## src/rtl/avl_master_engine.sv

```systemverilog
// Avalon-MM initiator: queued commands -> single bus transfers, one response each, one outstanding at a time.
// Request follows command push by 1 edge; response is held until rsp_ready. Optional AVL_MASTER_ALIGN_CHECK_EN rejects misaligned addresses.
module avl_master_engine #(
  parameter int DEPTH   = 4,
  parameter int TIMEOUT = 256
) (
  input  logic        clk,
  input  logic        rst,
  input  logic        cmd_valid,
  output logic        cmd_ready,
  input  logic        cmd_write,
  input  logic [31:0] cmd_addr,
  input  logic [31:0] cmd_wdata,
  input  logic [3:0]  cmd_be,
  output logic        rsp_valid,
  input  logic        rsp_ready,
  output logic        rsp_write,
  output logic [31:0] rsp_data,
  output logic        rsp_err,
  output logic        busy,
  output logic [31:0] address,
  output logic [3:0]  byteenable,
  output logic [31:0] writedata,
  output logic        read,
  output logic        write,
  input  logic [31:0] readdata,
  input  logic        waitrequest
);

  localparam int AW    = $clog2(DEPTH);
  localparam int CW    = (TIMEOUT > 1) ? $clog2(TIMEOUT + 1) : 1;
  localparam int TO_M1 = (TIMEOUT > 0) ? TIMEOUT - 1 : 0;

  typedef struct packed {
    logic        write;
    logic [31:0] addr;
    logic [31:0] wdata;
    logic [3:0]  be;
  } cmd_t;

  typedef enum logic [1:0] {IDLE, BUS, RESP} state_t;

  state_t        state, state_nxt;
  cmd_t          mem [DEPTH];
  cmd_t          head;
  logic [AW-1:0] wr_ptr, rd_ptr;
  logic [AW:0]   count;
  logic [CW-1:0] wait_cnt;
  logic          push, pop, full, empty;
  logic          issue, done, abort, misalign;

  assign full      = (count == (AW+1)'(DEPTH));
  assign empty     = (count == '0);
  assign cmd_ready = !full;
  assign push      = cmd_valid && !full;
  assign head      = mem[rd_ptr];
  assign busy      = (state != IDLE) || !empty;

  always_ff @(posedge clk) begin
    if (push) mem[wr_ptr] <= '{write: cmd_write, addr: cmd_addr, wdata: cmd_wdata, be: cmd_be};
  end

  always_ff @(posedge clk or posedge rst) begin
    if (rst) begin
      wr_ptr <= '0;
      rd_ptr <= '0;
      count  <= '0;
    end else begin
      if (push) wr_ptr <= wr_ptr + 1'b1;
      if (pop)  rd_ptr <= rd_ptr + 1'b1;
      case ({push, pop})
        2'b10:   count <= count + 1'b1;
        2'b01:   count <= count - 1'b1;
        default: count <= count;
      endcase
    end
  end

  always_ff @(posedge clk or posedge rst) begin
    if (rst) state <= IDLE;
    else     state <= state_nxt;
  end

  always_comb begin
    state_nxt = state;
    pop       = 1'b0;
    issue     = 1'b0;
    done      = 1'b0;
    abort     = 1'b0;
    misalign  = 1'b0;
    case (state)
      IDLE: begin
        if (!empty) begin
          pop = 1'b1;
`ifdef AVL_MASTER_ALIGN_CHECK_EN
          if (head.addr[1:0] != 2'b00) begin
            misalign  = 1'b1;
            state_nxt = RESP;
          end else
`endif
          begin
            issue     = 1'b1;
            state_nxt = BUS;
          end
        end
      end
      BUS: begin
        if (!waitrequest) begin
          done      = 1'b1;
          state_nxt = RESP;
        end else if ((TIMEOUT != 0) && (wait_cnt == CW'(TO_M1))) begin
          abort     = 1'b1;
          state_nxt = RESP;
        end
      end
      RESP:    if (rsp_ready) state_nxt = IDLE;
      default: state_nxt = IDLE;
    endcase
  end

  // While in BUS, 'write' still holds the command type, so it feeds rsp_write directly.
  always_ff @(posedge clk or posedge rst) begin
    if (rst) begin
      address    <= '0;
      byteenable <= '0;
      writedata  <= '0;
      read       <= 1'b0;
      write      <= 1'b0;
      wait_cnt   <= '0;
      rsp_valid  <= 1'b0;
      rsp_write  <= 1'b0;
      rsp_data   <= '0;
      rsp_err    <= 1'b0;
    end else begin
      if (issue) begin
        address    <= head.addr;
        byteenable <= head.be;
        writedata  <= head.wdata;
        read       <= !head.write;
        write      <= head.write;
        wait_cnt   <= '0;
      end
      if ((state == BUS) && waitrequest && (TIMEOUT != 0)) wait_cnt <= wait_cnt + 1'b1;
      if (done || abort) begin
        read      <= 1'b0;
        write     <= 1'b0;
        rsp_valid <= 1'b1;
        rsp_write <= write;
        rsp_data  <= (done && !write) ? readdata : 32'h0;
        rsp_err   <= abort;
      end
      if (misalign) begin
        rsp_valid <= 1'b1;
        rsp_write <= head.write;
        rsp_data  <= 32'h0;
        rsp_err   <= 1'b1;
      end
      if ((state == RESP) && rsp_ready) rsp_valid <= 1'b0;
    end
  end

endmodule

```

## config.mk

```make
export PLATFORM = asap7
export DESIGN_NAME = avl_master_engine
export DESIGN_NICKNAME = d
export VERILOG_FILES = /design/src/rtl/avl_master_engine.sv
export SDC_FILE = /design/constraint.sdc
export NUM_CORES = 1
export LEC_CHECK = 0
export ABC_AREA = 1
export CORE_AREA = 1.5 1.5 30.9 31.1
export CORNER = WC
export CTS_BUF_LIST = BUFx4_ASAP7_75t_R BUFx8_ASAP7_75t_R
export CTS_CLUSTER_SIZE = 28
export DETAILED_ROUTE_END_ITERATION = 10
export DIE_AREA = 0 0 32.4 32.6
export DONT_BUFFER_PORTS = 1
export PLACE_DENSITY = 0.54
export SETUP_SLACK_MARGIN = 5.0
export SYNTH_ARGS = -nofsm -noshare
export SYNTH_HDL_FRONTEND = slang
export SYNTH_SLANG_ARGS = --single-unit
```

## constraint.sdc

```tcl
# times in ps, capacitances in fF
create_clock -name clk -period 790 [get_ports clk]
set_input_delay 158 -clock clk [delete_from_list [all_inputs] [get_ports clk]]
set_output_delay 158 -clock clk [all_outputs]
set_load 2 [all_outputs]
```

==> results of run 1 <==
layout make-up:
class	instances	area, um^2	area share
Timing Repair Buffer	39	3.849	0.01397
Inverter	151	6.809	0.02471
Multi-Input combinational cell	1181	111.2	0.4034
Tie cell	123	5.380	0.01952
Clock inverter	12	0.7873	0.002857
Clock buffer	81	12.50	0.04535
Sequential cell	399	127.1	0.4613
Tap cell	273	7.961	0.02889
per-stage QoR:
step                      power (uW)  hold slack (ps)  area [um^2]  setup slack, ps
after floorplan                 2045            79.23        261.7            48.97
after global placement          2146            81.78        262.3            234.5
after detailed placement        2159            82.44        262.3            229.2
after CTS                       2565            24.11        275.5            225.5
after global routing            2653            21.04        275.5            199.8
final                           2538            34.18        275.5            227.2
worst max-delay path by stage:
stage,to,depth (start not counted)
after CTS,mem[1][31],7
after global placement,address[30],6
after global routing,mem[1][31],7
after floorplan,address[0],1
after detailed placement,address[28],6
final,address[25],6
logic make-up after synthesis:
kind of cell | Yosys count | synth area share
AO/OA/AOI/OAI | 650 | 0.2484
AND/OR/NAND/NOR | 525 | 0.1814
other | 1 | 0.0001706
XOR/XNOR | 6 | 0.003753
buffers and inverters | 279 | 0.07057
flip-flops | 399 | 0.4957
per-layer routing:
layer	track usage	wire, um
M2	0.1472	2295
M3	0.1139	2414
M4	0.02786	615
M5	0.02007	275
M6	0	0
M7	0	0
registers in the layout, indices dropped and copies added, names as in the netlist:
name and flops:
rd_ptr 2, read 1, rsp_err 1, wait_cnt 9
mem 276, address 32, state 2, count 3
write 1, rsp_valid 1, rsp_data 32, byteenable 4
rsp_write 1, wr_ptr 2, writedata 32
where the power goes:
group | internal [uW] | leakage [uW] | switching, uW
clock network | 237 | 0.240 | 169
registers | 873 | 1.12 | 161
logic | 507 | 1.39 | 588
layout by cell type, fill, tap and decap left out, types with 44 or more instances in the layout:
| cell | instances |
|---|---|
| AO21x1 | 425 |
| NOR2x1 | 384 |
| DFFHQNx1 | 276 |
| INVx1 | 146 |
| DFFASRHQNx1 | 123 |
| TIEHIx1 | 123 |
| NAND2x1 | 80 |
| OAI21x1 | 72 |
| OA21x2 | 70 |
| BUFx8 | 58 |
| AND2x2 | 44 |
==> reports/results.tsv, run 1 <==
stage	metric	value	unit
logic_synthesis	Synth Flop Type	DFFHQNx1	
setup_path	CP Cell Sequence	BUFx6f > BUFx3 > NOR2x1 > OA21x2 > AOI21x1 > OAI21x1	
sta	Final Cycle Share	0.7124	
logic_synthesis	Synth Area per Inst	0.1379	um^2
power_and_ir_drop	Leak Pwr	2.751	uW
detailed_routing	drt wl/cell	2.479	um
setup_path	reg2reg start	rd_ptr[1]	
setup_path	crit path launch	rd_ptr[1]	
power_and_ir_drop	PwrDens	9211	nW/um^2
floorplan	core box area	864.5	um^2
logic_synthesis	Synthesis Warnings	1	
hold_path	worst hold path class	in2reg	
logic_synthesis	Mapped Area	256.4	um^2
hold_path	hold depth	2	
detailed_routing	drt drc	0	
sta	Slew HR	0.1623	
sta	setup_tns	0	ps
cts	Post-CTS Hold Buffers	0	
power_and_ir_drop	Worst VDD drop	2.211	mV
outcome	status	finished, final reports clean	
sta	Post-Route Skew	9.623	ps
logic_synthesis	cells after synthesis	1860	
cts	htree depth	2	
setup_path	worst-path cell with the longest stage delay	DFFASRHQNx1	
logic_synthesis	Synth area leader	DFFHQNx1	
cts	Clk Tree Root Cell	BUFx8	
detailed_routing	Iter 0 DRT Violations	233	
setup_path	critical path endpoint category	register	
layout	area grow syn2layout	7.466	%
layout	antenna diode count	0	
global_routing	first-pass GRT wire length	8386	um
place	# port buffers	0	
floorplan	Starting Density	0.2966	
sta	final hold vios	0	
cts	Bufs on Longest Clock Path	3	
detailed_routing	DR pass1 iterations	4	
logic_synthesis	Synth top cells by count	AO21x1 (425), NOR2x1 (384), DFFHQNx1 (276)	
setup_path	slowest stage delay, CP	142	ps
logic_synthesis	top post-synthesis cells by area	DFFHQNx1 (31%), DFFASRHQNx1 (18%), AO21x1 (15%)	
detailed_routing	via count of the routed design	15620	
place	dpl hpwl	3594	um
sta	min Tclk post-route	562.8	ps
setup_path	Crit Path Class	reg2reg	
floorplan	Rows	109	
sta	RSZ-0062 raised after global routing	false	
setup_path	Top Family by Delay on Critical Path	buffers and inverters	
setup_path	R2R depth	6	
layout	Final Util	0.3187	
detailed_routing	Final Routed Wirelength	5600	um
cts	Num CTS Buffers	52	
global_routing	grt total ovfl	0	
layout	Cell Count, Final, Fillers Out	2259	
place	DP Cell Count	2166	
flow_run	Max-cap violations	0	
setup_path	WP data required	908	ps
cts	Post-CTS Resized	0	
logic_synthesis	post-synth top area share	0.3139	
cts	Worst-path clk slew	22	ps
floorplan	io pins	213	
layout	number of nets in the layout	2053	
logic_synthesis	Synth Register Bits	399	
setup_path	worst-path maximum fanout	74	
logic_synthesis	most frequent cell after synthesis	AO21x1	
sta	Final Max Slew Viols	0	
detailed_routing	Vias/cell	6.916	
floorplan	die width	32.40	um
sta	final setup violation count	0	
detailed_routing	post-route ant nets	0	
hold_path	Endpoint, Worst Hold	rsp_data[29]	
sta	Fmax achieved	1.777	GHz
logic_synthesis	post-synth cell types	28	
setup_path	WP buf/inv	2	
cts	Skew-Pair Late Insertion Delay	127	ps
cts	# Post-CTS Setup Buffers	0	
cts	CTS Sinks	399	
setup_path	Worst Path Arrival	681	ps
place	Final Wtd Congestion	0.5279	
global_routing	global-route usage over all layers	0.06258	
floorplan	die span in y	32.60	um
floorplan	die area	1056	um^2
hold_path	hold path startpoint	readdata[29]	
sta	slew at the pin with the worst max-slew slack	268.1	ps
global_routing	pin count of the biggest net entering global routing	75	
cts	CTS tree	built	
setup_path	crit start category	register	
setup_path	reg2reg end	address[25]	
logic_synthesis	Async SR Flop Fraction	0.3083	
setup_path	reg2reg setup slack	227	ps
logic_synthesis	Seq/Total Area, Yosys	0.4957	
global_routing	vias in the first global route	14410	
layout	share of cells above drive strength 1	0.1349	
layout	fillers	3903	
Power figures use the tool's default switching activity.
==> inputs of run 2 (changes only) <==
- ABC_AREA: 1 -> 0
- CORE_AREA: 1.5 1.5 30.9 31.1 -> 1.5 1.5 31.1 31.3
- DIE_AREA: 0 0 32.4 32.6 -> 0 0 32.6 32.8
- PLACE_DENSITY: 0.54 -> 0.55
- clock period: 790 -> 500 ps (I/O delays scaled with it)
==> reports/results.tsv, run 2 <==
stage	metric	value	unit	change
outcome	status	finished, final reports clean		
global_routing	vias in the first global route	16870		+17%
cts	CTS tree	built		
detailed_routing	drt drc	0		unchanged
cts	Worst-path clk slew	23	ps	about the same
setup_path	WP data required	620	ps	-288 ps
global_routing	global-route usage over all layers	0.07182		+0.009234
place	DP Cell Count	2330		+7.6%
power_and_ir_drop	Worst VDD drop	4.294	mV	+94%
setup_path	WP buf/inv	2		unchanged
layout	Top reg by flops	mem		
logic_synthesis	Synth Area per Inst	0.1272	um^2	-7.7%
detailed_routing	drt wl/cell	2.575	um	+3.9%
layout	Cell Count, Final, Fillers Out	2566		+14%
layout	antenna diode count	0		unchanged
cts	Skew-Pair Late Insertion Delay	127	ps	about the same
setup_path	reg2reg end	rsp_data[16]		
detailed_routing	via count of the routed design	18590		+19%
power_and_ir_drop	PwrDens	13750	nW/um^2	+49%
logic_synthesis	post-synth top area share	0.3093		-0.004573
sta	Final Max Slew Viols	0		unchanged
detailed_routing	Vias/cell	7.244		+4.7%
setup_path	worst-path cell with the longest stage delay	DFFASRHQNx1		
sta	min Tclk post-route	479.3	ps	-83.54 ps
setup_path	Top Family by Delay on Critical Path	simple AND/OR/NAND/NOR gates		
setup_path	worst-path maximum fanout	29		-61%
sta	slew at the pin with the worst max-slew slack	253.4	ps	-14.65 ps
sta	Post-Route Skew	9.911	ps	+0.2873 ps
floorplan	Rows	109		unchanged
floorplan	core box area	869.3	um^2	+0.55%
flow_run	Max-cap violations	0		unchanged
detailed_routing	DR pass1 iterations	4		unchanged
layout	share of cells above drive strength 1	0.2307		+0.09576
logic_synthesis	Synth Register Bits	399		unchanged
logic_synthesis	most frequent cell after synthesis	INVx1		
logic_synthesis	Seq/Total Area, Yosys	0.4885		-0.007222
power_and_ir_drop	Leak Pwr	3.003	uW	+9.2%
logic_synthesis	Synth Flop Type	DFFHQNx1		
cts	htree depth	2		unchanged
cts	Bufs on Longest Clock Path	3		unchanged
place	worst slack at placement	49.42	ps	-179.8 ps
sta	Final Cycle Share	0.9586		+0.2461
setup_path	Crit Path Class	reg2reg		
floorplan	die span in y	32.80	um	+0.61%
hold_path	worst hold path class	in2async		
sta	final hold vios	0		unchanged
sta	Slew HR	0.2081		+0.04578
setup_path	Worst Path Arrival	599	ps	-82 ps
logic_synthesis	Synth area leader	DFFHQNx1		
global_routing	pin count of the biggest net entering global routing	76		+1.3%
sta	final setup violation count	0		unchanged
logic_synthesis	cells after synthesis	2045		+9.9%
layout	number of flip-flops in the largest register	276		unchanged
sta	worst setup margin	20.71	ps	-206.5 ps
setup_path	most used cell, CP	OR5x1		
logic_synthesis	Synth top cells by count	INVx1 (397), AND3x1 (310), AO21x1 (286)		
detailed_routing	post-route ant nets	0		unchanged
floorplan	die area	1069	um^2	+1.2%
cts	Post-CTS Resized	0		unchanged
logic_synthesis	post-synth cell types	28		unchanged
place	dpl hpwl	4095	um	+14%
sta	setup_tns	0	ps	unchanged
floorplan	die width	32.60	um	+0.62%
logic_synthesis	top post-synthesis cells by area	DFFHQNx1 (31%), DFFASRHQNx1 (18%), AND3x1 (10%)		
setup_path	reg2reg start	wait_cnt[3]		
setup_path	reg2reg setup slack	21	ps	-206 ps
detailed_routing	Final Routed Wirelength	6608	um	+18%
sta	Fmax achieved	2.086	GHz	+17%
place	Final Wtd Congestion	0.5392		+2.1%
cts	Num CTS Buffers	53		+1.9%
cts	Clk Tree Root Cell	BUFx8		
setup_path	R2R depth	6		unchanged
layout	most common cell after layout, fill and taps aside	INVx1		
global_routing	grt total ovfl	0		unchanged
setup_path	CP Cell Sequence	OR5x1 > OR5x1 > AO21x2 > BUFx6f > AO22x2 > BUFx2		
layout	most frequent cells in the layout	INVx1 (394), AND3x1 (310), AO21x1 (284)		
floorplan	io pins	213		unchanged
place	# port buffers	0		unchanged
global_routing	first-pass GRT wire length	9766	um	+16%
logic_synthesis	Async SR Flop Fraction	0.3083		unchanged
layout	area grow syn2layout	12.15	%	
logic_synthesis	Mapped Area	260.2	um^2	+1.5%
setup_path	slowest stage delay, CP	110	ps	-32 ps
setup_path	crit start category	register		
cts	CTS Sinks	399		unchanged
setup_path	critical path endpoint category	register		
layout	number of nets in the layout	2355		+15%
detailed_routing	Iter 0 DRT Violations	510		+120%
floorplan	Starting Density	0.2993		+0.002735
sta	RSZ-0062 raised after global routing	false		
logic_synthesis	Synthesis Warnings	1		unchanged
run 2: cell types whose count changed after synthesis, moves of 42 or more:
cell / before / now
AO21x1: 425 / 286
BUFx2: 89 / 159
OAI21x1: 72 / 9
NOR2x1: 384 / 2
OA211x2: 0 / 85
NAND2x1: 80 / 148
AND3x1: 2 / 310
INVx1: 149 / 397
OR3x1: 4 / 46
run 2: how the worst max path moves through the flow:
stage	cells after the start	startpoint	slack, ps	end
floorplan	6	wait_cnt[1]	28	state[1]
global placement	5	count[1]	61	mem[1][27]
detailed placement	5	count[1]	49	mem[1][28]
CTS	3	count[1]	25	busy
global route	3	count[1]	7	busy
finish	6	wait_cnt[3]	21	rsp_data[16]
run 2: layer usage:
| layer | share of wire | vias up | routed length [um] | GRT usage |
|---|---|---|---|---|
| M1 | - | 7010 | - | - |
| M2 | 0.40 | 10300 | 2642 | 0.1681 |
| M3 | 0.46 | 1098 | 3018 | 0.1398 |
| M4 | 0.11 | 177 | 714 | 0.02573 |
| M5 | 0.035 | 2 | 232 | 0.01735 |
| M6 | 0 | 0 | 0 | 0 |
| M7 | 0 | - | 0 | 0 |
run 2: report_power, final:
group	switching [uW]	internal, uW	total, uW	leakage, uW
Combinational	961	839	1800	1.63
Sequential	149	1360	1510	1.11
Clock	276	423	700	0.270
Total	1390	2620	4010	3.00
run 2: what timing repair did:
item / 4_1_cts / 5_1_grt
setup buffers: 0 / 0
hold buffers: 137 / 0
hold endpoints to repair: 368 / 0
run 2: per-stage QoR:
stage	cell area (um^2)	utilization	power, uW	hold slack (ps)
finish	291.8	0.3357	4012	15.45
global route	291.8	0.3357	4178	3.510
CTS	291.8	0.3357	4036	7.292
detailed placement	267.1	0.3072	3292	89.57
global placement	267.1	0.3072	3274	88.67
floorplan	265.5	-	3077	80.91
run 2: kinds of logic (layout without fill, tap and decap cells):
kind of cell	Yosys count	in the layout	share of synthesized area
other	1	123	0.0001681
XOR/XNOR	7	7	0.004315
buffers and inverters	563	689	0.1138
flip-flops	399	399	0.4885
AND/OR/NAND/NOR	523	523	0.1765
AO/OA/AOI/OAI	552	552	0.2167
run 2: cell type report:
| type | instances | area (um^2) |
|---|---|---|
| fillers | 4079 | 577.5 |
| flip-flops and latches | 399 | 127.1 |
| multi-input cells | 1082 | 103.5 |
| inverters | 397 | 17.50 |
| repair buffers | 193 | 15.63 |
| clock buffers | 90 | 14.14 |
| well taps | 273 | 7.961 |
| tie cells | 123 | 5.380 |
| clock inverters | 9 | 0.6269 |
